Note: the PDK is modified. The flow below ran on ASAP7 with modified .lib files, in which the cells' delays, pin capacitances and power were randomly rescaled. The results are therefore not those of the original ASAP7. The other PDK files (.lef, .gds, wire RC) are unchanged.

### config.mk
export PLATFORM = asap7
export DESIGN_NAME = pipe_ctrl_flat
export DESIGN_NICKNAME = d
export VERILOG_FILES = /design/src/rtl/pipe_ctrl_if.sv /design/src/rtl/pipe_ctrl.sv /design/src/flat_wrapper.sv
export SDC_FILE = /design/constraint.sdc
export NUM_CORES = 1
export LEC_CHECK = 0
export BC_NLDM_LIB_FILES = /design/modified/asap7sc7p5t_AO_RVT_FF_nldm_211120.lib /design/modified/asap7sc7p5t_INVBUF_RVT_FF_nldm_220122.lib /design/modified/asap7sc7p5t_OA_RVT_FF_nldm_211120.lib /design/modified/asap7sc7p5t_SIMPLE_RVT_FF_nldm_211120.lib /design/modified/asap7sc7p5t_SEQ_RVT_FF_nldm_220123.lib
export BUFFER_PORTS_ARGS = -buffer_cell BUFx3_ASAP7_75t_R
export CORE_AREA = 1 1 17.2 17.4
export CORNER = BC
export CTS_CLUSTER_SIZE = 10
export DETAILED_ROUTE_END_ITERATION = 8
export DIE_AREA = 0 0 18.2 18.4
export PLACE_DENSITY = 0.9
export SYNTH_ARGS = -nofsm -noshare
export SYNTH_HDL_FRONTEND = slang
export SYNTH_SLANG_ARGS = --single-unit
### constraint.sdc
# times in ps, capacitances in fF
create_clock -name clk -period 510 [get_ports clk]
set_clock_uncertainty 5 [all_clocks]
set_input_delay 51 -clock clk [delete_from_list [all_inputs] [get_ports clk]]
set_output_delay 51 -clock clk [all_outputs]
set_load 0.5 [all_outputs]
### src/rtl/pipe_ctrl_if.sv
// Pipeline-control bus: hazard inputs from the Y86-64 pipeline registers,
// stall/bubble controls, F-stage PC, status and performance counters.
// The pipeline side uses the master modport; the control unit uses slave.
interface pipe_ctrl_if #(
    parameter int CNT_W = 32
);
    logic             start;
    logic [63:0]      start_pc;
    logic [63:0]      f_predPC;
    logic [3:0]       D_icode;
    logic [3:0]       E_icode;
    logic [3:0]       M_icode;
    logic [3:0]       E_dstM;
    logic [3:0]       d_srcA;
    logic [3:0]       d_srcB;
    logic             e_Cnd;
    logic [2:0]       m_stat;
    logic [2:0]       W_stat;

    logic [63:0]      F_predPC;
    logic             F_stall;
    logic             D_stall;
    logic             D_bubble;
    logic             E_bubble;
    logic             M_bubble;
    logic             W_stall;
    logic [2:0]       cpu_stat;
    logic             halted;
    logic [CNT_W-1:0] run_cycles;
    logic [CNT_W-1:0] stall_cycles;
    logic [CNT_W-1:0] bubble_cycles;

    modport master (
        output start, start_pc, f_predPC,
        output D_icode, E_icode, M_icode, E_dstM, d_srcA, d_srcB, e_Cnd,
        output m_stat, W_stat,
        input  F_predPC, F_stall, D_stall, D_bubble, E_bubble, M_bubble, W_stall,
        input  cpu_stat, halted, run_cycles, stall_cycles, bubble_cycles
    );

    modport slave (
        input  start, start_pc, f_predPC,
        input  D_icode, E_icode, M_icode, E_dstM, d_srcA, d_srcB, e_Cnd,
        input  m_stat, W_stat,
        output F_predPC, F_stall, D_stall, D_bubble, E_bubble, M_bubble, W_stall,
        output cpu_stat, halted, run_cycles, stall_cycles, bubble_cycles
    );
endinterface

### src/rtl/pipe_ctrl.sv
// Y86-64 pipeline control unit: owns the F-stage predicted-PC register,
// resolves load/use, ret, mispredict and exception hazards into per-stage
// stall/bubble controls, sequences IDLE/RUN/DONE and keeps saturating
// performance counters. Control outputs are purely combinational.
module pipe_ctrl #(
    parameter int CNT_W = 32
) (
    input  logic          clk,
    input  logic          rst,
    pipe_ctrl_if.slave    bus
);

    localparam logic [3:0] IC_MRMOVQ = 4'd5;
    localparam logic [3:0] IC_JXX    = 4'd7;
    localparam logic [3:0] IC_RET    = 4'd9;
    localparam logic [3:0] IC_POPQ   = 4'd11;
    localparam logic [3:0] RNONE     = 4'd15;
    localparam logic [2:0] STAT_AOK  = 3'd1;
    localparam logic [2:0] STAT_ADR  = 3'd2;
    localparam logic [2:0] STAT_INS  = 3'd3;
    localparam logic [2:0] STAT_HLT  = 3'd4;

    localparam logic [CNT_W-1:0] CNT_ONE = {{(CNT_W-1){1'b0}}, 1'b1};
    localparam logic [CNT_W-1:0] CNT_MAX = {CNT_W{1'b1}};

    typedef enum logic [1:0] {
        ST_IDLE = 2'd0,
        ST_RUN  = 2'd1,
        ST_DONE = 2'd2
    } state_t;

    // Exceptional status: address error, invalid instruction or halt.
    function automatic logic is_exc(input logic [2:0] s);
        return (s == STAT_ADR) || (s == STAT_INS) || (s == STAT_HLT);
    endfunction

    // Counter step that sticks at all-ones instead of wrapping.
    function automatic logic [CNT_W-1:0] sat_inc(input logic [CNT_W-1:0] v,
                                                 input logic             en);
        if (en && (v != CNT_MAX))
            return v + CNT_ONE;
        return v;
    endfunction

    state_t           r_state;
    state_t           w_state_nxt;
    logic [63:0]      r_F_predPC;
    logic [2:0]       r_cpu_stat;
    logic [CNT_W-1:0] r_run_cycles;
    logic [CNT_W-1:0] r_stall_cycles;
    logic [CNT_W-1:0] r_bubble_cycles;

    logic w_lu;
    logic w_rt;
    logic w_mp;
    logic w_ex;
    logic w_w_exc;
    logic w_in_run;
    logic w_F_stall;
    logic w_D_stall;
    logic w_D_bubble;
    logic w_E_bubble;
    logic w_M_bubble;
    logic w_W_stall;

    // Hazard detection from the instructions currently held in D, E and M.
    always_comb begin
        w_lu    = 1'b0;
        w_rt    = 1'b0;
        w_mp    = 1'b0;
        w_ex    = 1'b0;
        w_w_exc = is_exc(bus.W_stat);
        w_lu    = ((bus.E_icode == IC_MRMOVQ) || (bus.E_icode == IC_POPQ)) &&
                  (bus.E_dstM != RNONE) &&
                  ((bus.E_dstM == bus.d_srcA) || (bus.E_dstM == bus.d_srcB));
        w_rt    = (bus.D_icode == IC_RET) || (bus.E_icode == IC_RET) ||
                  (bus.M_icode == IC_RET);
        w_mp    = (bus.E_icode == IC_JXX) && !bus.e_Cnd;
        w_ex    = is_exc(bus.m_stat) || w_w_exc;
    end

    // Next-state and per-stage controls; a stall in D always wins over a bubble.
    always_comb begin
        w_state_nxt = r_state;
        w_in_run    = 1'b0;
        w_F_stall   = 1'b1;
        w_D_stall   = 1'b0;
        w_D_bubble  = 1'b1;
        w_E_bubble  = 1'b1;
        w_M_bubble  = 1'b1;
        w_W_stall   = 1'b0;
        case (r_state)
            ST_IDLE: begin
                if (bus.start)
                    w_state_nxt = ST_RUN;
            end
            ST_RUN: begin
                w_in_run   = 1'b1;
                w_F_stall  = w_lu || w_rt;
                w_D_stall  = w_lu;
                w_D_bubble = w_mp || (!w_lu && w_rt);
                w_E_bubble = w_mp || w_lu;
                w_M_bubble = w_ex;
                w_W_stall  = w_w_exc;
                if (w_w_exc)
                    w_state_nxt = ST_DONE;
            end
            ST_DONE: begin
                w_F_stall  = 1'b1;
                w_D_stall  = 1'b1;
                w_D_bubble = 1'b0;
                w_E_bubble = 1'b1;
                w_M_bubble = 1'b1;
                w_W_stall  = 1'b1;
            end
            default: begin
                w_state_nxt = ST_IDLE;
            end
        endcase
    end

    // Run-state register.
    always_ff @(posedge clk or posedge rst) begin
        if (rst)
            r_state <= ST_IDLE;
        else
            r_state <= w_state_nxt;
    end

    // F-stage register: seeded by start, then follows fetch's prediction unless stalled.
    always_ff @(posedge clk or posedge rst) begin
        if (rst)
            r_F_predPC <= 64'd0;
        else if ((r_state == ST_IDLE) && bus.start)
            r_F_predPC <= bus.start_pc;
        else if (w_in_run && !w_F_stall)
            r_F_predPC <= bus.f_predPC;
    end

    // Processor status captured on the edge that leaves RUN for DONE.
    always_ff @(posedge clk or posedge rst) begin
        if (rst)
            r_cpu_stat <= STAT_AOK;
        else if (w_in_run && w_w_exc)
            r_cpu_stat <= bus.W_stat;
    end

    // Saturating performance counters, advancing only in RUN.
    always_ff @(posedge clk or posedge rst) begin
        if (rst) begin
            r_run_cycles    <= '0;
            r_stall_cycles  <= '0;
            r_bubble_cycles <= '0;
        end else begin
            r_run_cycles    <= sat_inc(r_run_cycles,    w_in_run);
            r_stall_cycles  <= sat_inc(r_stall_cycles,  w_in_run && w_F_stall);
            r_bubble_cycles <= sat_inc(r_bubble_cycles, w_in_run && w_E_bubble);
        end
    end

    assign bus.F_predPC      = r_F_predPC;
    assign bus.F_stall       = w_F_stall;
    assign bus.D_stall       = w_D_stall;
    assign bus.D_bubble      = w_D_bubble;
    assign bus.E_bubble      = w_E_bubble;
    assign bus.M_bubble      = w_M_bubble;
    assign bus.W_stall       = w_W_stall;
    assign bus.cpu_stat      = r_cpu_stat;
    assign bus.halted        = (r_state == ST_DONE);
    assign bus.run_cycles    = r_run_cycles;
    assign bus.stall_cycles  = r_stall_cycles;
    assign bus.bubble_cycles = r_bubble_cycles;

endmodule

### src/flat_wrapper.sv
// flat-port wrapper written by rule: the top's interface ports become plain ports
module pipe_ctrl_flat 
#(
    parameter int CNT_W = 32
)
  (clk, rst, bus_start, bus_start_pc, bus_f_predPC, bus_D_icode, bus_E_icode, bus_M_icode, bus_E_dstM, bus_d_srcA, bus_d_srcB, bus_e_Cnd, bus_m_stat, bus_W_stat, bus_F_predPC, bus_F_stall, bus_D_stall, bus_D_bubble, bus_E_bubble, bus_M_bubble, bus_W_stall, bus_cpu_stat, bus_halted, bus_run_cycles, bus_stall_cycles, bus_bubble_cycles);
  pipe_ctrl_if #(.CNT_W(CNT_W)) bus_i ();
  input  logic clk;
  input  logic rst;
  input wire logic [$bits(bus_i.start)-1:0] bus_start;
  input wire logic [$bits(bus_i.start_pc)-1:0] bus_start_pc;
  input wire logic [$bits(bus_i.f_predPC)-1:0] bus_f_predPC;
  input wire logic [$bits(bus_i.D_icode)-1:0] bus_D_icode;
  input wire logic [$bits(bus_i.E_icode)-1:0] bus_E_icode;
  input wire logic [$bits(bus_i.M_icode)-1:0] bus_M_icode;
  input wire logic [$bits(bus_i.E_dstM)-1:0] bus_E_dstM;
  input wire logic [$bits(bus_i.d_srcA)-1:0] bus_d_srcA;
  input wire logic [$bits(bus_i.d_srcB)-1:0] bus_d_srcB;
  input wire logic [$bits(bus_i.e_Cnd)-1:0] bus_e_Cnd;
  input wire logic [$bits(bus_i.m_stat)-1:0] bus_m_stat;
  input wire logic [$bits(bus_i.W_stat)-1:0] bus_W_stat;
  output wire logic [$bits(bus_i.F_predPC)-1:0] bus_F_predPC;
  output wire logic [$bits(bus_i.F_stall)-1:0] bus_F_stall;
  output wire logic [$bits(bus_i.D_stall)-1:0] bus_D_stall;
  output wire logic [$bits(bus_i.D_bubble)-1:0] bus_D_bubble;
  output wire logic [$bits(bus_i.E_bubble)-1:0] bus_E_bubble;
  output wire logic [$bits(bus_i.M_bubble)-1:0] bus_M_bubble;
  output wire logic [$bits(bus_i.W_stall)-1:0] bus_W_stall;
  output wire logic [$bits(bus_i.cpu_stat)-1:0] bus_cpu_stat;
  output wire logic [$bits(bus_i.halted)-1:0] bus_halted;
  output wire logic [$bits(bus_i.run_cycles)-1:0] bus_run_cycles;
  output wire logic [$bits(bus_i.stall_cycles)-1:0] bus_stall_cycles;
  output wire logic [$bits(bus_i.bubble_cycles)-1:0] bus_bubble_cycles;
  assign bus_i.start = bus_start;
  assign bus_i.start_pc = bus_start_pc;
  assign bus_i.f_predPC = bus_f_predPC;
  assign bus_i.D_icode = bus_D_icode;
  assign bus_i.E_icode = bus_E_icode;
  assign bus_i.M_icode = bus_M_icode;
  assign bus_i.E_dstM = bus_E_dstM;
  assign bus_i.d_srcA = bus_d_srcA;
  assign bus_i.d_srcB = bus_d_srcB;
  assign bus_i.e_Cnd = bus_e_Cnd;
  assign bus_i.m_stat = bus_m_stat;
  assign bus_i.W_stat = bus_W_stat;
  assign bus_F_predPC = bus_i.F_predPC;
  assign bus_F_stall = bus_i.F_stall;
  assign bus_D_stall = bus_i.D_stall;
  assign bus_D_bubble = bus_i.D_bubble;
  assign bus_E_bubble = bus_i.E_bubble;
  assign bus_M_bubble = bus_i.M_bubble;
  assign bus_W_stall = bus_i.W_stall;
  assign bus_cpu_stat = bus_i.cpu_stat;
  assign bus_halted = bus_i.halted;
  assign bus_run_cycles = bus_i.run_cycles;
  assign bus_stall_cycles = bus_i.stall_cycles;
  assign bus_bubble_cycles = bus_i.bubble_cycles;
  pipe_ctrl #(.CNT_W(CNT_W)) u_core (.clk(clk), .rst(rst), .bus(bus_i));
endmodule
### asap7_excerpts/config.mk
# Some lines of asap7/config.mk
# A value set with ?= is a default, which the design's own settings replace.
export DONT_USE_CELLS          = *x1p*_ASAP7* *xp*_ASAP7*
export DONT_USE_CELLS          += SDF* ICG*
export PLACE_DENSITY ?= 0.60
export MIN_ROUTING_LAYER       ?= M2
export MIN_CLK_ROUTING_LAYER   ?= M4
export MAX_ROUTING_LAYER       ?= M7
### asap7_excerpts/tech.lef
# Some lines of asap7/lef/asap7_tech_1x_201209.lef
LAYER M1
  TYPE ROUTING ;
  DIRECTION VERTICAL ;
  PITCH 0.036 ;
  WIDTH 0.018 ;
END M1
LAYER M2
  TYPE ROUTING ;
  DIRECTION HORIZONTAL ;
  WIDTH 0.018 ;
  PITCH 0.045 0.036 ;
END M2
LAYER M3
  TYPE ROUTING ;
  DIRECTION VERTICAL ;
  PITCH 0.036 ;
  WIDTH 0.018 ;
END M3
LAYER M4
  TYPE ROUTING ;
  DIRECTION HORIZONTAL ;
  PITCH 0.048 ;
  WIDTH 0.024 ;
END M4
LAYER M5
  TYPE ROUTING ;
  DIRECTION VERTICAL ;
  PITCH 0.048 ;
  WIDTH 0.024 ;
END M5
LAYER M6
  TYPE ROUTING ;
  DIRECTION HORIZONTAL ;
  PITCH 0.064 ;
  WIDTH 0.032 ;
END M6
LAYER M7
  TYPE ROUTING ;
  DIRECTION VERTICAL ;
  PITCH 0.064 ;
  WIDTH 0.032 ;
  TYPE ROUTING ;
  DIRECTION VERTICAL ;
END M7
# Some lines of asap7/lef/asap7sc7p5t_28_R_1x_220121a.lef
SITE asap7sc7p5t
  CLASS CORE ;
  SIZE 0.054 BY 0.270 ;
END asap7sc7p5t
### asap7_excerpts/setRC.tcl
# Some lines of asap7/setRC.tcl
# Resistance in kohm and capacitance in fF, per um of wire. Final timing uses extracted values instead.
set_layer_rc -layer M2 -resistance 4.62311E-02 -capacitance 1.84542E-01
set_layer_rc -layer M3 -resistance 3.63251E-02 -capacitance 1.53955E-01
set_layer_rc -layer M4 -resistance 2.03083E-02 -capacitance 1.89434E-01
set_layer_rc -layer M5 -resistance 1.93005E-02 -capacitance 1.71593E-01
set_layer_rc -layer M6 -resistance 1.18619E-02 -capacitance 1.76146E-01
set_layer_rc -layer M7 -resistance 1.25311E-02 -capacitance 1.47030E-01
set_wire_rc -signal -resistance 3.23151E-02 -capacitance 1.73323E-01
set_wire_rc -clock -resistance 5.13971E-02 -capacitance 1.44549E-01
### asap7_excerpts/modified/cells.lib
/* modified .lib (not the original values) */
/* Excerpt of the modified library that the flow read. Cells: for some kinds of gate, the type with
   the most instances after synthesis of the first run. Some cells of the worst setup path after
   synthesis of the first run are included. Some of that path's arcs have their delay table, with
   only the index points near the path's slews and loads. Where several tables fit an arc's edges,
   the slowest sets its delay; tables that set no delay on this path are left out. Further tables
   are examples, with their first few index points only. All files have the units and conditions of
   the first. Everything else is left out. */
/* /design/modified/asap7sc7p5t_AO_RVT_FF_nldm_211120.lib (modified) */
library (asap7sc7p5t_AO_RVT_FF_nldm_211120) {
  delay_model : table_lookup;
  capacitive_load_unit (1,ff);
  leakage_power_unit : "1pW";
  time_unit : "1ps";
  voltage_unit : "1V";
  nom_voltage : 0.77;
  lu_table_template (delay_template_7x7_x1) {
    variable_1 : input_net_transition;
    variable_2 : total_output_net_capacitance;
  }
  cell (AO221x1_ASAP7_75t_R) {
    area : 0.1458;
    pin (Y) {
      direction : output;
      function : "(A1 * A2) + (B1 * B2) + (C)";
      max_capacitance : 46.08;
      timing () {
        related_pin : "A1";
        timing_sense : positive_unate;
        timing_type : combinational;
        when : "(A2 * B1 * !B2 * !C)";
        cell_fall (delay_template_7x7_x1) {
          index_1 ("10, 20");
          index_2 ("0.72, 1.44");
          values ( \
            "21.8496, 24.4471", \
            "23.5626, 26.1516" \
          );
        }
      }
      timing () {
        related_pin : "A2";
        timing_sense : positive_unate;
        timing_type : combinational;
        when : "(A1 * B1 * !B2 * !C)";
        cell_fall (delay_template_7x7_x1) {
          index_1 ("5, 10, 20");
          index_2 ("0.72, 1.44");
          values ( \
            "21.5152, 24.1247", \
            "22.5797, 25.2043", \
            "24.4279, 27.0496" \
          );
        }
      }
    }
    pin (A1) {
      direction : input;
      capacitance : 0.40903;
      rise_capacitance : 0.403166;
      fall_capacitance : 0.40903;
    }
    pin (A2) {
      direction : input;
      capacitance : 0.382365;
      rise_capacitance : 0.380147;
      fall_capacitance : 0.382365;
    }
    pin (B1) {
      direction : input;
      capacitance : 0.444939;
      rise_capacitance : 0.444928;
      fall_capacitance : 0.444939;
    }
    pin (B2) {
      direction : input;
      capacitance : 0.419317;
      rise_capacitance : 0.419317;
      fall_capacitance : 0.415359;
    }
    pin (C) {
      direction : input;
      capacitance : 0.416841;
      rise_capacitance : 0.410817;
      fall_capacitance : 0.416841;
    }
  }
  cell (AOI21x1_ASAP7_75t_R) {
    area : 0.11664;
    leakage_power () {
      value : 57.3627;
    }
    pin (Y) {
      direction : output;
      function : "(!A1 * !B) + (!A2 * !B)";
      max_capacitance : 23.04;
    }
    pin (A1) {
      direction : input;
      capacitance : 0.967036;
      rise_capacitance : 0.954158;
      fall_capacitance : 0.967036;
    }
    pin (A2) {
      direction : input;
      capacitance : 0.850021;
      rise_capacitance : 0.849295;
      fall_capacitance : 0.850021;
    }
    pin (B) {
      direction : input;
      capacitance : 0.968464;
      rise_capacitance : 0.968464;
      fall_capacitance : 0.966521;
    }
  }
}
/* /design/modified/asap7sc7p5t_INVBUF_RVT_FF_nldm_220122.lib (modified) */
library (asap7sc7p5t_INVBUF_RVT_FF_nldm_211120) {
  lu_table_template (delay_template_7x7_x1) {
    variable_1 : input_net_transition;
    variable_2 : total_output_net_capacitance;
  }
  power_lut_template (power_template_7x7_x1) {
    variable_1 : input_transition_time;
    variable_2 : total_output_net_capacitance;
  }
  cell (BUFx2_ASAP7_75t_R) {
    area : 0.0729;
    leakage_power () {
      value : 74.8016;
    }
    pin (Y) {
      direction : output;
      function : "A";
      max_capacitance : 92.16;
    }
    pin (A) {
      direction : input;
      capacitance : 0.502027;
      rise_capacitance : 0.502027;
      fall_capacitance : 0.501734;
    }
  }
  cell (BUFx3_ASAP7_75t_R) {
    area : 0.08748;
    pin (Y) {
      direction : output;
      function : "A";
      max_capacitance : 92.16;
      timing () {
        related_pin : "A";
        timing_sense : positive_unate;
        timing_type : combinational;
        cell_fall (delay_template_7x7_x1) {
          index_1 ("5, 10, 20");
          index_2 ("2.88, 5.76, 11.52");
          values ( \
            "13.7857, 16.5021, 21.2998", \
            "15.4008, 18.1104, 22.91", \
            "18.4813, 21.196, 26.0084" \
          );
        }
      }
    }
    pin (A) {
      direction : input;
      capacitance : 0.603356;
      rise_capacitance : 0.603228;
      fall_capacitance : 0.603356;
    }
  }
  cell (INVx1_ASAP7_75t_R) {
    area : 0.04374;
    leakage_power () {
      value : 31.9639;
    }
    pin (Y) {
      direction : output;
      function : "!A";
      max_capacitance : 46.08;
      timing () {
        related_pin : "A";
        timing_sense : negative_unate;
        timing_type : combinational;
        cell_rise (delay_template_7x7_x1) {
          index_1 ("5, 10");
          index_2 ("0.72, 1.44, 2.88");
          values ( \
            "4.16993, 5.75549, 8.86027", \
            "5.35659, 7.10565, 10.1964" \
          );
        }
      }
      internal_power () {
        related_pin : "A";
        rise_power (power_template_7x7_x1) {
          index_1 ("5, 10");
          index_2 ("0.72, 1.44");
          values ( \
            "0.154553, 0.159175", \
            "0.148808, 0.15159" \
          );
        }
      }
    }
    pin (A) {
      direction : input;
      capacitance : 0.69739;
      rise_capacitance : 0.697352;
      fall_capacitance : 0.69739;
    }
  }
}
/* /design/modified/asap7sc7p5t_OA_RVT_FF_nldm_211120.lib (modified) */
library (asap7sc7p5t_OA_RVT_FF_nldm_211120) {
  lu_table_template (delay_template_7x7_x1) {
    variable_1 : input_net_transition;
    variable_2 : total_output_net_capacitance;
  }
  cell (OA211x2_ASAP7_75t_R) {
    area : 0.11664;
    leakage_power () {
      value : 74.7116;
    }
    pin (Y) {
      direction : output;
      function : "(A1 * B * C) + (A2 * B * C)";
      max_capacitance : 92.16;
      timing () {
        related_pin : "A1";
        timing_sense : positive_unate;
        timing_type : combinational;
        cell_rise (delay_template_7x7_x1) {
          index_1 ("5, 10, 20");
          index_2 ("1.44, 2.88");
          values ( \
            "19.7462, 22.6884", \
            "21.1943, 24.0389", \
            "23.9823, 26.896" \
          );
        }
      }
    }
    pin (A1) {
      direction : input;
      capacitance : 0.454579;
      rise_capacitance : 0.450777;
      fall_capacitance : 0.454579;
    }
    pin (A2) {
      direction : input;
      capacitance : 0.479152;
      rise_capacitance : 0.478856;
      fall_capacitance : 0.479152;
    }
    pin (B) {
      direction : input;
      capacitance : 0.367094;
      rise_capacitance : 0.367094;
      fall_capacitance : 0.361444;
    }
    pin (C) {
      direction : input;
      capacitance : 0.375699;
      rise_capacitance : 0.375699;
      fall_capacitance : 0.368879;
    }
  }
}
/* /design/modified/asap7sc7p5t_SIMPLE_RVT_FF_nldm_211120.lib (modified) */
library (asap7sc7p5t_SIMPLE_RVT_FF_nldm_250407) {
  lu_table_template (delay_template_7x7) {
    variable_1 : input_net_transition;
    variable_2 : total_output_net_capacitance;
  }
  power_lut_template (power_template_7x7) {
    variable_1 : input_transition_time;
    variable_2 : total_output_net_capacitance;
  }
  cell (AND2x2_ASAP7_75t_R) {
    area : 0.08748;
    cell_leakage_power : 79.5089;
    leakage_power () {
      value : 79.5089;
    }
    pin (Y) {
      direction : output;
      function : "(A * B)";
      max_capacitance : 92.16;
      timing () {
        related_pin : "A";
        timing_sense : positive_unate;
        timing_type : combinational;
        cell_rise (delay_template_7x7) {
          index_1 ("5, 10");
          index_2 ("1.44, 2.88");
          values ( \
            "9.96866, 11.6756", \
            "10.634, 12.3393" \
          );
        }
      }
    }
    pin (A) {
      direction : input;
      capacitance : 0.446766;
      rise_capacitance : 0.446766;
      fall_capacitance : 0.437846;
    }
    pin (B) {
      direction : input;
      capacitance : 0.455839;
      rise_capacitance : 0.45515;
      fall_capacitance : 0.455839;
    }
  }
  cell (NAND2x1_ASAP7_75t_R) {
    area : 0.08748;
    cell_leakage_power : 75.2135;
    leakage_power () {
      value : 75.2135;
    }
    pin (Y) {
      direction : output;
      function : "(!A) + (!B)";
      max_capacitance : 46.08;
      timing () {
        related_pin : "A";
        timing_sense : negative_unate;
        timing_type : combinational;
        cell_rise (delay_template_7x7) {
          index_1 ("5, 10, 20");
          index_2 ("0.72, 1.44, 2.88");
          values ( \
            "5.11826, 6.43975, 9.00854", \
            "6.20003, 7.52941, 10.1157", \
            "8.11424, 9.69599, 12.3842" \
          );
        }
      }
    }
    pin (A) {
      direction : input;
      capacitance : 0.830815;
      rise_capacitance : 0.830815;
      fall_capacitance : 0.804889;
    }
    pin (B) {
      direction : input;
      capacitance : 0.832023;
      rise_capacitance : 0.830784;
      fall_capacitance : 0.832023;
    }
  }
  cell (NOR2x1_ASAP7_75t_R) {
    area : 0.08748;
    cell_leakage_power : 29.8174;
    leakage_power () {
      value : 29.8174;
    }
    pin (Y) {
      direction : output;
      function : "(!A * !B)";
      max_capacitance : 46.08;
      timing () {
        related_pin : "A";
        timing_sense : negative_unate;
        timing_type : combinational;
        cell_rise (delay_template_7x7) {
          index_1 ("5, 10");
          index_2 ("0.72, 1.44");
          values ( \
            "5.35426, 6.84497", \
            "6.316, 7.85429" \
          );
        }
      }
    }
    pin (A) {
      direction : input;
      capacitance : 1.22017;
      rise_capacitance : 1.17908;
      fall_capacitance : 1.22017;
    }
    pin (B) {
      direction : input;
      capacitance : 1.23669;
      rise_capacitance : 1.23669;
      fall_capacitance : 1.2345;
    }
  }
  cell (OR3x1_ASAP7_75t_R) {
    area : 0.08748;
    cell_leakage_power : 46.5963;
    leakage_power () {
      value : 46.5963;
    }
    pin (Y) {
      direction : output;
      function : "(A) + (B) + (C)";
      max_capacitance : 46.08;
    }
    pin (A) {
      direction : input;
      capacitance : 0.745212;
      rise_capacitance : 0.745212;
      fall_capacitance : 0.743812;
    }
    pin (B) {
      direction : input;
      capacitance : 0.699033;
      rise_capacitance : 0.685664;
      fall_capacitance : 0.699033;
    }
    pin (C) {
      direction : input;
      capacitance : 0.736746;
      rise_capacitance : 0.721806;
      fall_capacitance : 0.736746;
    }
  }
  cell (OR4x1_ASAP7_75t_R) {
    area : 0.10206;
    pin (Y) {
      direction : output;
      function : "(A) + (B) + (C) + (D)";
      max_capacitance : 46.08;
      timing () {
        related_pin : "D";
        timing_sense : positive_unate;
        timing_type : combinational;
        cell_fall (delay_template_7x7) {
          index_1 ("5, 10, 20");
          index_2 ("0.72, 1.44");
          values ( \
            "29.5538, 32.8919", \
            "30.476, 33.8117", \
            "32.2232, 35.568" \
          );
        }
      }
    }
    pin (A) {
      direction : input;
      capacitance : 0.7489;
      rise_capacitance : 0.7489;
      fall_capacitance : 0.747133;
    }
    pin (B) {
      direction : input;
      capacitance : 0.699555;
      rise_capacitance : 0.686444;
      fall_capacitance : 0.699555;
    }
    pin (C) {
      direction : input;
      capacitance : 0.698061;
      rise_capacitance : 0.683619;
      fall_capacitance : 0.698061;
    }
    pin (D) {
      direction : input;
      capacitance : 0.718705;
      rise_capacitance : 0.703004;
      fall_capacitance : 0.718705;
    }
  }
  cell (TIEHIx1_ASAP7_75t_R) {
    area : 0.04374;
    cell_leakage_power : 0.579447;
    leakage_power () {
      value : 0.579447;
    }
    pin (H) {
      direction : output;
      function : "1";
    }
  }
  cell (XNOR2x2_ASAP7_75t_R) {
    area : 0.16038;
    cell_leakage_power : 213.024;
    leakage_power () {
      value : 213.024;
    }
    pin (Y) {
      direction : output;
      function : "(A * B) + (!A * !B)";
      max_capacitance : 92.16;
      timing () {
        related_pin : "B";
        timing_sense : non_unate;
        timing_type : combinational;
        cell_rise (delay_template_7x7) {
          index_1 ("5, 10, 20");
          index_2 ("1.44, 2.88, 5.76");
          values ( \
            "21.4972, 23.9067, 28.2124", \
            "23.0529, 25.4549, 29.7659", \
            "25.8452, 28.2458, 32.56" \
          );
        }
      }
      internal_power () {
        related_pin : "B";
        rise_power (power_template_7x7) {
          index_1 ("5, 10");
          index_2 ("1.44, 2.88");
          values ( \
            "1.15313, 1.17133", \
            "1.14212, 1.15923" \
          );
        }
      }
    }
    pin (A) {
      direction : input;
      capacitance : 1.04977;
      rise_capacitance : 1.04356;
      fall_capacitance : 1.04977;
    }
    pin (B) {
      direction : input;
      capacitance : 0.98391;
      rise_capacitance : 0.98391;
      fall_capacitance : 0.89067;
    }
  }
  cell (XOR2x2_ASAP7_75t_R) {
    area : 0.16038;
    pin (Y) {
      direction : output;
      function : "(A * !B) + (!A * B)";
      max_capacitance : 92.16;
      timing () {
        related_pin : "B";
        timing_sense : negative_unate;
        timing_type : combinational;
        when : "A";
        cell_fall (delay_template_7x7) {
          index_1 ("5, 10");
          index_2 ("1.44, 2.88");
          values ( \
            "20.4698, 22.7534", \
            "21.4498, 23.735" \
          );
        }
      }
    }
    pin (A) {
      direction : input;
      capacitance : 0.965951;
      rise_capacitance : 0.891157;
      fall_capacitance : 0.965951;
    }
    pin (B) {
      direction : input;
      capacitance : 1.04929;
      rise_capacitance : 1.04929;
      fall_capacitance : 1.04294;
    }
  }
}
/* /design/modified/asap7sc7p5t_SEQ_RVT_FF_nldm_220123.lib (modified) */
library (asap7sc7p5t_SEQ_RVT_FF_nldm_220123) {
  lu_table_template (delay_template_7x7) {
    variable_1 : input_net_transition;
    variable_2 : total_output_net_capacitance;
  }
  power_lut_template (passive_power_template_7x1) {
    variable_1 : input_transition_time;
  }
  cell (DFFASRHQNx1_ASAP7_75t_R) {
    area : 0.37908;
    leakage_power () {
      value : 211.645;
    }
    pin (QN) {
      direction : output;
      function : "IQN";
      max_capacitance : 46.08;
      timing () {
        related_pin : "CLK";
        timing_sense : non_unate;
        timing_type : rising_edge;
        cell_rise (delay_template_7x7) {
          index_1 ("5, 10");
          index_2 ("0.72, 1.44");
          values ( \
            "29.5551, 32.3806", \
            "30.7672, 33.6008" \
          );
        }
      }
    }
    pin (CLK) {
      direction : input;
      capacitance : 0.573593;
      rise_capacitance : 0.573593;
      fall_capacitance : 0.573372;
      internal_power () {
        when : "(!D * !RESETN * !SETN * !QN)";
        rise_power (passive_power_template_7x1) {
          index_1 ("5, 10");
          values ( \
            "0.38802, 0.382406" \
          );
        }
      }
    }
    pin (D) {
      direction : input;
      capacitance : 0.710709;
      rise_capacitance : 0.710709;
      fall_capacitance : 0.707383;
    }
    pin (RESETN) {
      direction : input;
      capacitance : 0.915316;
      rise_capacitance : 0.915316;
      fall_capacitance : 0.912345;
    }
    pin (SETN) {
      direction : input;
      capacitance : 1.32748;
      rise_capacitance : 1.32481;
      fall_capacitance : 1.32748;
    }
    ff (IQN,IQNN) {
      clear : "!SETN";
      clocked_on : "CLK";
      next_state : "!D";
      preset : "!RESETN";
    }
  }
}
(results with the modified .lib)
Cells and area after synthesis of the first run, for the excerpt's cell types
- cells by type (cell ; count ; area of all instances (um^2)):
    INVx1 ; 248 ; 10.848
    DFFASRHQNx1 ; 165 ; 62.548
    XNOR2x2 ; 71 ; 11.387
    NAND2x1 ; 70 ; 6.124
    AOI21x1 ; 68 ; 7.932
    OA211x2 ; 65 ; 7.582
    OR3x1 ; 56 ; 4.899
    OR4x1 ; 48 ; 4.899
    BUFx2 ; 42 ; 3.062
    AND2x2 ; 14 ; 1.225
    NOR2x1 ; 14 ; 1.225
    XOR2x2 ; 8 ; 1.283
    BUFx3 ; 4 ; 0.350
    AO221x1 ; 2 ; 0.292
    TIEHIx1 ; 1 ; 0.044
    types not in the excerpt (18) ; 104 ; 12.116
    all cells ; 980 ; 135.813

Slew, load and delay along the worst setup path after synthesis of the first run
Ideal clock, no wire load.
- path kind: input to register
- arrival at the input port: 51.0 ps
- arcs (cell ; timing arc ; edge in and out ; input slew (ps) ; load (fF) ; arc delay (ps)):
    XOR2x2 ; B to Y ; rise to fall ; 0.0 ; 0.72 ; 18.3
    OR4x1 ; D to Y ; fall to fall ; 7.2 ; 0.38 ; 28.4
    AO221x1 ; A2 to Y ; fall to fall ; 9.4 ; 0.60 ; 22.0
    BUFx3 ; A to Y ; fall to fall ; 8.4 ; 5.55 ; 17.4
    AO221x1 ; A1 to Y ; fall to fall ; 12.4 ; 0.60 ; 21.8
    BUFx3 ; A to Y ; fall to fall ; 8.5 ; 3.74 ; 15.7
    BUFx3 ; A to Y ; fall to fall ; 9.6 ; 7.02 ; 19.0
    OR4x1 ; D to Y ; fall to fall ; 14.8 ; 1.42 ; 34.6
    XNOR2x2 ; B to Y ; fall to rise ; 16.0 ; 0.71 ; 23.5
- arrival: 251.8 ps
- required time: 493.2 ps
- slack: 241.4 ps

(results with the modified .lib)
==> results of run 1 <==
==> power by group through the flow <==
stage | sequential (mW) | combinational [mW] | clock (mW)
detailed placement | 0.823 | 0.765 | 0
floorplan | 0.813 | 0.496 | 0
global route | 0.820 | 0.808 | 0.464
finish | 0.812 | 0.768 | 0.448
global placement | 0.819 | 0.755 | 0
CTS | 0.812 | 0.769 | 0.451
==> final cells by class <==
cell class	count	area [um^2]	share of cell area
clock buffers	20	4.39	0.0247
well taps	120	3.50	0.0197
multi-input cells	516	58.3	0.328
flip-flops and latches	165	62.5	0.352
tie cells	165	7.22	0.0406
clock inverters	11	1.59	0.00893
inverters	248	10.9	0.0611
repair buffers	337	29.5	0.166
==> logic make-up after synthesis <==
kind of cell    after synthesis  share of synthesized area
buf+inv                     298                      0.110
other cells                   1                   0.000322
simple gates                264                      0.185
xor+xnor                     84                     0.0997
compound gates              168                      0.144
flops                       165                      0.461
==> sequential cells by signal, summed over array words and instances, names as in the netlist <==
signal and cells:
u_core.r_state 2, u_core.bus.stall_cycles 32, u_core.bus.bubble_cycles 32, u_core.bus.cpu_stat 3, u_core.bus.run_cycles 32, u_core.bus.F_predPC 64
==> final timing paths <==
path	cells after the start	to	slack, ps
setup / recovery	6	u_core.bus.bubble_cycles[7]	166
hold / removal	2	u_core.bus.stall_cycles[29]	3
setup reg to reg	6	u_core.bus.bubble_cycles[7]	166
hold reg to reg	1	u_core.bus.F_predPC[52]	27
max in group asynchronous	3	u_core.bus.F_predPC[33]	389
min in group clk	4	u_core.bus.F_predPC[11]	10
==> critical path, delay by kind of cell (launching register included) <==
family | cells | cell delay, ps
AO/OA/AOI/OAI | 1 | 97
XOR/XNOR | 1 | 24
flip-flops | 1 | 45
AND/OR/NAND/NOR | 4 | 148
==> cell usage in the layout (no fill, tap or decap), types with 2 or more instances in the layout <==
| cell | n |
|---|---|
| BUFx6f | 2 |
| AOI22x1 | 2 |
| OR4x1 | 48 |
| INVx3 | 4 |
| TIEHIx1 | 165 |
| OR5x1 | 20 |
| NAND3x1 | 3 |
| OR2x2 | 18 |
| BUFx24 | 2 |
| BUFx10 | 16 |
| AOI21x1 | 68 |
| XOR2x2 | 8 |
| OA211x2 | 65 |
| AND5x1 | 3 |
| AND4x1 | 3 |
| NOR2x1 | 14 |
| AO21x1 | 8 |
| INVx1 | 247 |
| XNOR2x2 | 71 |
| OAI21x1 | 13 |
| BUFx3 | 334 |
| BUFx2 | 2 |
| NOR3x1 | 5 |
| XNOR2x1 | 5 |
| CKINVDCx6p67 | 2 |
| OA21x2 | 6 |
| INVx5 | 2 |
| DFFASRHQNx1 | 165 |
| OR3x1 | 56 |
| NAND2x1 | 70 |
| AND3x1 | 8 |
| OAI22x1 | 2 |
| INVx6 | 2 |
| AND2x2 | 14 |
| AO221x1 | 2 |
==> metal layers <==
layer | vias up | share of wire | GRT usage
M7 | - | 0 | 0
M6 | 0 | 0 | 0
M2 | 5702 | 0.31 | 0.260
M1 | 3906 | - | -
M4 | 144 | 0.17 | 0.0533
M5 | 0 | 0.037 | 0.0292
M3 | 906 | 0.47 | 0.228
==> per-stage QoR <==
step                instances  hold WS, ps   util
floorplan                1144         25.5      -
detailed placement       1549         26.4  0.657
finish                   1582         2.91  0.680
CTS                      1582         9.38  0.680
global route             1582         7.05  0.680
global placement         1549         26.7  0.657
==> what timing repair did <==
item / CTS / global route
endpoints found under the setup margin: 0 / 0
hold endpoints to repair: 1 / 0
hold buffers: 2 / 0
==> summary.md, run 1 <==
| Metric | Value |
|---|---|
| Status | finished clean |
| Crit path max-delay cell type | AO221x1 |
| Cell taking the most area after synthesis | DFFASRHQNx1 |
| Total negative slack | 0 ps |
| Clock sink total | approximately 170 |
| Share of the clock period used by the worst path after layout | 0.675 |
| Hold crit path type | input pin to async pin |
| First-pass detailed-route iteration total | 4 |
| Critical path type | register to register |
| Final Hold Viols | 0 |
| Area contributors post-synth | DFFASRHQNx1, XNOR2x2, INVx1, AOI21x1, OA211x2 |
| Post-Route WL | 3.30 mm |
| Final instance area | between 150 and 200 um^2 |
| Synth Area per Inst | 0.139 um^2 |
| Combinational share of power | 0.379 |
| Clk Latency, worst-skew pair | roughly 61 ps |
| Ys Warns | 1 |
| Count of different cell masters after synthesis | 33 |
| Slew Limit Fails | 0 |
| Synthesized flop and latch total | 165 |
| Grt ovf | 0 |
| Synth Flop Type | DFFASRHQNx1 |
| Sw Ratio | 0.350 |
| Leak pwr | between 90 and 100 nW |
| Num CTS Buffers | 17 |
| Peak fanout along the critical path | 32 |
| ANT nets after route | 0 |
| Peak VDD IR | 6.45 mV |
| Slowest Stage Delay on Critical Path | 97 ps |
| Layout area overhead | 31.0% |
| Nets@finish | 1,612 |
| CTS tree | built |
| Pre-CTS worst setup slack | between 100 and 150 ps |
| Cell Int Power | 1.32 mW |
| Worst-path clk slew | 14 ps |
| Drt wl/cell | roughly 2.1 um |
| Maximum achievable frequency | 2.90 GHz |
| Synth Cell Area | 136 um^2 |
| Required @ worst endpoint | 555 ps |
| GP Congestion | 0.561 |
| Worst Tran Pin Value | about 250 ps |
| Post-DP HPWL | between 2 and 3 mm |
| CP Capture Type | register |
| # port buffers | 331 |
| Placed cell area | 172 um^2 |
| Relative slew margins | 0.213 |
| GR Util All Layers | 0.116 |
| CTS resizes | 0 |
| Top cells by count, synth | INVx1, DFFASRHQNx1, XNOR2x2 |
| Power Density | 11,400 nW/um^2 |
| Initial core utilization | 0.519 |
| Cells along the critical path | OR4x1 > OR3x1 > NOR2x1 > AO221x1 > OR5x1 > XNOR2x2 |
| WL M3 | 1.56 mm |
| Worst Slack Setup Final | 166 ps |
| DRT M2 WL | 1.03 mm |
| M4 wire length | 577 um |
| Final setup viols | 0 |
| Clk buf depth | 2 |
| Die area | 335 um^2 |
| Psw | 710 uW |
| Sequential area share after synthesis | 0.461 |
| RSZ-0062 raised after global routing | no |
| CP Launch Type | register |
| Number of I/O pins | 332 |
| # DRC | 0 |
| Post-CTS Setup Bufs | 0 |
| Initial DRC Count | 300 |
| Via density | a little under 7 |
| Clock share of power | 0.221 |
| Core Area | 262 um^2 |
| Design Power | about 2 mW |
| RR Startpoint | u_core.bus.bubble_cycles[0] |
| First-pass GRT wire length | 5.05 mm |
| CTS root buffer | BUFx4 |
| H-tree levels | 4 |
| Async SR Flop Fraction | 1.00 |
| Yosys top cell area share | 0.461 |
| Critical Path Source | u_core.bus.bubble_cycles[0] |
| Vias | 10,700 |
| Number of global-route vias before repair | 9,925 |
| Share of cells above drive strength 1 | 0.379 |
| Largest net degree at the start of global routing | around 80 |
| Die height | 18.4 um |
| Worst Path Arrival | 390 ps |
| Sequential power share | 0.400 |
| Number of fillers in the final layout | 1,268 |
| Most common cell in the synthesized netlist | INVx1 |
| Die X | ~18 um |
| Tmin final | 344 ps |
| Post-Syn Instances | 980 |
| # rows | 60 |
| Max cap viols | 0 |
| N_diodes | 0 |
No activity file was read; power rests on OpenSTA's default activity.
==> run 2, diff against run 1 <==
clock period = 320 ps   (was 510 ps; I/O delays follow)
(results with the modified .lib)
==> run 2 against run 1 <==
Clock power rose by 57%. Global-route usage up 1.5 points. Sequential share of layout area fell by 2.1 points. Sequential cell count did not move. Wire length up 13%. Register-to-register slack worse by 130 ps. Power is 68% higher. Maximum frequency grew 22%. Critical path depth is 1 higher. Non-clock buffer count grew 149. Hold slack hardly changed. Sequential power up 60%. Largest cell class unchanged.
==> summary.md, run 2 (same netlist as run 1, synthesis figures left out) <==
| Metric | Value |
|---|---|
| Power Density | 18,000 nW/um^2 |
| Peak VDD IR | 10.3 mV |
| R2R depth | 7 |
| Maximum achievable frequency | between 3 and 4 GHz |
| Relative slew margins | 0.444 |
| N_diodes | 0 |
| Final Hold Viols | 0 |
| Post-CTS Setup Bufs | 0 |
| Required @ worst endpoint | 368 ps |
| CP Capture Type | register |
| Number of fillers in the final layout | ~1,100 |
| Slowest Stage Delay on Critical Path | 48 ps |
| GR Util All Layers | 0.131 |
| Clock sink total | 165 |
| Reg-to-reg endpoint | u_core.bus.stall_cycles[3] |
| Cell mode on critical path | OR5x1 |
| Number of I/O pins | 332 |
| Total negative slack | 0 ps |
| Crit path max-delay cell type | DFFASRHQNx1 |
| Layout area overhead | 39.2% |
| Share of cells above drive strength 1 | 0.437 |
| # rows | 60 |
| Post-layout util | 0.723 |
| Hold Crit Start | bus_f_predPC[11] |
| First-pass detailed-route iteration total | 4 |
| Most frequent cells in the layout | BUFx3, INVx1, DFFASRHQNx1, TIEHIx1, BUFx2 |
| Cells along the critical path | OR4x1 > OR3x2 > OR5x1 > NOR2x1 > BUFx3 > OR5x1 > XNOR2x2 |
| FF-to-FF setup slack | 38 ps |
| Die X | 18.2 um |
| Hold crit path type | input pin to register |
| Die height | 18.4 um |
| Max cap viols | 0 |
| Initial DRC Count | 258 |
| Clk buf depth | 2 |
| Num CTS Buffers | 17 |
| Drt wl/cell | roughly 2.2 um |
| Leak pwr | 98.1 nW |
| # port buffers | 331 |
| Die area | 335 um^2 |
| Status | finished clean |
| GP Congestion | 0.563 |
| RR Startpoint | u_core.bus.stall_cycles[0] |
| Share of the clock period used by the worst path after layout | 0.880 |
| H-tree levels | 4 |
| Nets@finish | 1,761 |
| Number of global-route vias before repair | 10,900 |
| Grt ovf | 0 |
| Clk Latency, worst-skew pair | ~62 ps |
| RSZ-0062 raised after global routing | no |
| Hold Path Depth | 5 |
| Core Area | between 200 and 300 um^2 |
| Peak fanout along the critical path | 15 |
| Slew Limit Fails | 0 |
| Footprint of the multi-input gates | 58.3 um^2 |
| Final setup viols | 0 |
| ANT nets after route | 0 |
| Initial core utilization | 0.519 |
| Vias | 11,500 |
| First-pass GRT wire length | 5.68 mm |
| Pre-CTS worst setup slack | ~41 ps |
| Hold Path End | u_core.bus.F_predPC[11] |
| Post-DP HPWL | 2.66 mm |
| Largest net degree at the start of global routing | 54 |
| Worst Tran Pin Value | 178 ps |
| CTS root buffer | BUFx4 |
| # DRC | 0 |
| Via density | 6.65 |
| Critical path type | register to register |
| Final instance area | 189 um^2 |
| Tmin final | 282 ps |
| CP Launch Type | register |
| Max FFs per register | 64 |
| Worst Path Arrival | 329 ps |
| Worst Slack Setup Final | 38.4 ps |
| CTS tree | built |
| Post-Route WL | 3.73 mm |
| Placed cell area | 173 um^2 |
| Sequential Area | 62.5 um^2 |
| Worst-path clk slew | 18 ps |
| Most common cell after layout, fill and taps aside | BUFx3 |
## run 2: cell type report
type                            instances  share of cell area
Sequential cell                       165               0.331
Tap cell                              120              0.0185
Clock inverter                         13              0.0100
Multi-Input combinational cell        516               0.308
Clock buffer                           19              0.0209
Timing Repair Buffer                  486               0.216
Inverter                              248              0.0575
Tie cell                              165              0.0382
## run 2: report_power, final
| group | switching, mW | internal [mW] | total, mW |
|---|---|---|---|
| logic | 0.674 | 0.733 | 1.41 |
| registers | 0.178 | 1.12 | 1.30 |
| clock network | 0.371 | 0.333 | 0.704 |
## run 2: worst max-delay path by stage
stage	start	end	cells past startpoint
final	u_core.bus.stall_cycles[0]	u_core.bus.stall_cycles[3]	7
after detailed placement	bus_E_dstM[2]	u_core.bus.stall_cycles[3]	8
after CTS	u_core.bus.stall_cycles[0]	u_core.bus.stall_cycles[18]	7
after global placement	bus_E_dstM[2]	u_core.bus.stall_cycles[3]	8
after floorplan	u_core.bus.stall_cycles[0]	u_core.bus.stall_cycles[18]	9
after global routing	u_core.bus.stall_cycles[0]	u_core.bus.stall_cycles[3]	7
## run 2: repair_timing
action / 4_1_cts / 5_1_grt
resized for setup: 0 / 0
hold buffers: 135 / 3
endpoints found under the hold margin: 115 / 11
## run 2: worst max-delay path: cells and delay by family (launching register included)
family,cells,cell delay [ps]
buffers and inverters,1,24
flip-flops,1,48
XOR/XNOR,1,23
AND/OR/NAND/NOR,5,168
## run 2: per-layer routing
metal,GRT usage,wire (um),up-vias,part of all wire
M4,0.0586,641,167,0.17
M7,0,2,-,0.00054
M5,0.0404,168,6,0.045
M6,0,0,2,0
M1,-,-,4205,-
M2,0.280,1120,6112,0.30
M3,0.266,1800,1028,0.48
## run 2: per-stage QoR
| step | power, mW | hold WS (ps) | instances |
|---|---|---|---|
| final | 3.41 | 2.96 | 1732 |
| after global routing | 3.51 | 0.311 | 1732 |
| after CTS | 3.39 | 0.844 | 1729 |
| after detailed placement | 2.55 | 27.1 | 1562 |
| after global placement | 2.52 | 26.6 | 1562 |
| after floorplan | 2.08 | 23.5 | 1144 |
==> run 3, diff against run 2 <==
CORE_AREA = 1 1 22.8 23   (was 1 1 17.2 17.4)
DIE_AREA = 0 0 23.8 24   (was 0 0 18.2 18.4)
PLACE_DENSITY = 0.6   (was 0.9)
(results with the modified .lib)
==> run 3 against run 2 <==
Critical path depth did not move. Final area rose by 2.8%. Cell count rose by 4.2%. Global-route usage fell by 5.5 points. Hold slack got worse by 1.7 ps. Sequential share of layout area fell by 0.92 points. Worst setup slack got worse by 27 ps. Power rose by 6.0%. Largest power group unchanged. Highest routed layer is now M5.
==> summary.md, run 3 (same netlist as run 1, synthesis figures left out) <==
| Metric | Value |
|---|---|
| # DRC | 0 |
| H-tree levels | 4 |
| Cell Int Power | 2.43 mW |
| FF-to-FF setup slack | about 11 ps |
| Maximum achievable frequency | 3.24 GHz |
| Post-layout util | 0.409 |
| Number of I/O pins | 332 |
| Worst-path clk slew | roughly 12 ps |
| GR Util All Layers | 0.0758 |
| # rows | 81 |
| First-pass GRT wire length | 5.51 mm |
| R2R depth | 7 |
| Nets@finish | 1,792 |
| Critical path type | register to register |
| Max FFs per register | 64 |
| Grt ovf | 0 |
| Final setup viols | 0 |
| Die height | about 24 um |
| Required @ worst endpoint | 356 ps |
| Sw Ratio | 0.328 |
| GP Congestion | between 0.5 and 0.6 |
| CTS resizes | 0 |
| Share of cells above drive strength 1 | 0.447 |
| Initial core utilization | 0.285 |
| Tmin final | slightly above 300 ps |
| Num CTS Buffers | 17 |
| Drt wl/cell | 2.01 um |
| Clock sink total | 165 |
| Design Power | between 3 and 4 mW |
| Die X | between 20 and 25 um |
| Peak fanout along the critical path | 16 |
| Number of global-route vias before repair | approximately 10,000 |
| Leak pwr | 102 nW |
| CP Capture Type | register |
| RSZ-0062 raised after global routing | no |
| First-pass detailed-route iteration total | 4 |
| Sequential power share | 0.357 |
| Combinational share of power | 0.390 |
| Peak VDD IR | 9.86 mV |
| Total negative slack | 0 ps |
| Psw | approximately 1.2 mW |
| CTS tree | built |
| Largest net degree at the start of global routing | 70 |
| Clk buf depth | 2 |
| CP Launch Type | register |
| N_diodes | 0 |
| Post-Route WL | about 3.6 mm |
| Layout area overhead | 43.2% |
| Worst Tran Pin Value | around 140 ps |
| Die area | between 500 and 600 um^2 |
| Max cap viols | 0 |
| Via density | slightly above 6 |
| Final Hold Viols | 0 |
| Relative slew margins | 0.572 |
| Hold crit path type | input pin to async pin |
| Slew Limit Fails | 0 |
| Power Density | 18,600 nW/um^2 |
| Clock share of power | 0.254 |
| CTS root buffer | BUFx8 |
| Core Area | approximately 480 um^2 |
| # port buffers | 331 |
| Initial DRC Count | 250 |
| Clk Latency, worst-skew pair | 64 ps |
| ANT nets after route | 0 |
| Vias | 11,100 |
| Worst Path Arrival | 345 ps |
| Status | finished clean |
| Share of the clock period used by the worst path after layout | 0.964 |
| Post-DP HPWL | 2.76 mm |
| Most frequent cells in the layout | BUFx3, INVx1, BUFx2, DFFASRHQNx1, TIEHIx1 |
| Most common cell after layout, fill and taps aside | BUFx3 |
run 3: cell types whose count changed in the layout (fill, tap and decap cells not counted):
cell,delta
CKINVDCx6p67,-2
INVx4,+3
BUFx8,+1
BUFx6f,+5
BUFx24,+1
INVx6,-3
INVx8,-2
BUFx3,+7
INVx5,-3
BUFx2,+27
INVx3,-2
BUFx4,-1
BUFx16f,+16
BUFx10,-16
run 3: worst max-delay path, cell delays in order (launching register included):
cell and delay [ps]:
DFFASRHQNx1 39, OR4x1 44, OR3x2 41, OR5x1 44, NOR2x1 37, BUFx3 29
OR4x1 18, XNOR2x2 22
run 3: power by group through the flow:
stage / Sequential [mW] / Combinational [mW] / Clock (mW)
after floorplan: 1.29 / 0.791 / 0
after global placement: 1.30 / 1.26 / 0
after detailed placement: 1.31 / 1.26 / 0
after CTS: 1.29 / 1.41 / 0.930
after global routing: 1.30 / 1.50 / 0.957
final: 1.29 / 1.41 / 0.916
run 3: area by class of cell:
cell class                 count  area, um^2
clock inverter                 4       0.365
clock buffer                  28        7.26
multi-input combinational    516        58.3
tap                          162        4.72
fill                        2263         281
inverter                     248        10.9
sequential                   165        62.5
timing repair buffer         517        43.2
tie                          165        7.22
run 3: timing repair:
| action | 4_1_cts | 5_1_grt |
|---|---|---|
| hold endpoints to repair | 100 | 29 |
| hold buffers | 136 | 29 |
| setup buffers | 0 | 0 |
run 3: worst paths after layout:
path	from	to
min in group clk	bus_W_stat[0]	u_core.bus.cpu_stat[0]
worst min-delay path	rst	u_core.bus.F_predPC[55]
worst max register to register	u_core.bus.stall_cycles[1]	u_core.bus.stall_cycles[26]
worst max-delay path	u_core.bus.stall_cycles[1]	u_core.bus.stall_cycles[26]
worst min register to register	u_core.bus.F_predPC[33]	u_core.bus.F_predPC[33]
max in group asynchronous	rst	u_core.bus.F_predPC[9]
run 3: routing by layer:
metal / wire length, um / share of wire / GRT usage / vias to the layer above
M2: 1430 / 0.39 / 0.175 / 5997
M6: 0 / 0 / 0 / 0
M1: - / - / - / 4269
M3: 1610 / 0.44 / 0.136 / 710
M5: 158 / 0.043 / 0.0276 / 0
M4: 435 / 0.12 / 0.0385 / 166
M7: 0 / 0 / 0 / -
run 3: through the flow:
step / setup slack [ps] / area, um^2 / instances / hold WS (ps)
6_report: 11.5 / 194 / 1805 / 1.21
5_1_grt: 6.75 / 194 / 1805 / 2.89
4_1_cts: 20.3 / 192 / 1776 / 1.68
3_5_place_dp: 28.7 / 175 / 1608 / 26.7
3_3_place_gp: 30.8 / 175 / 1608 / 26.8
2_1_floorplan: 60.4 / 143 / 1144 / 23.5
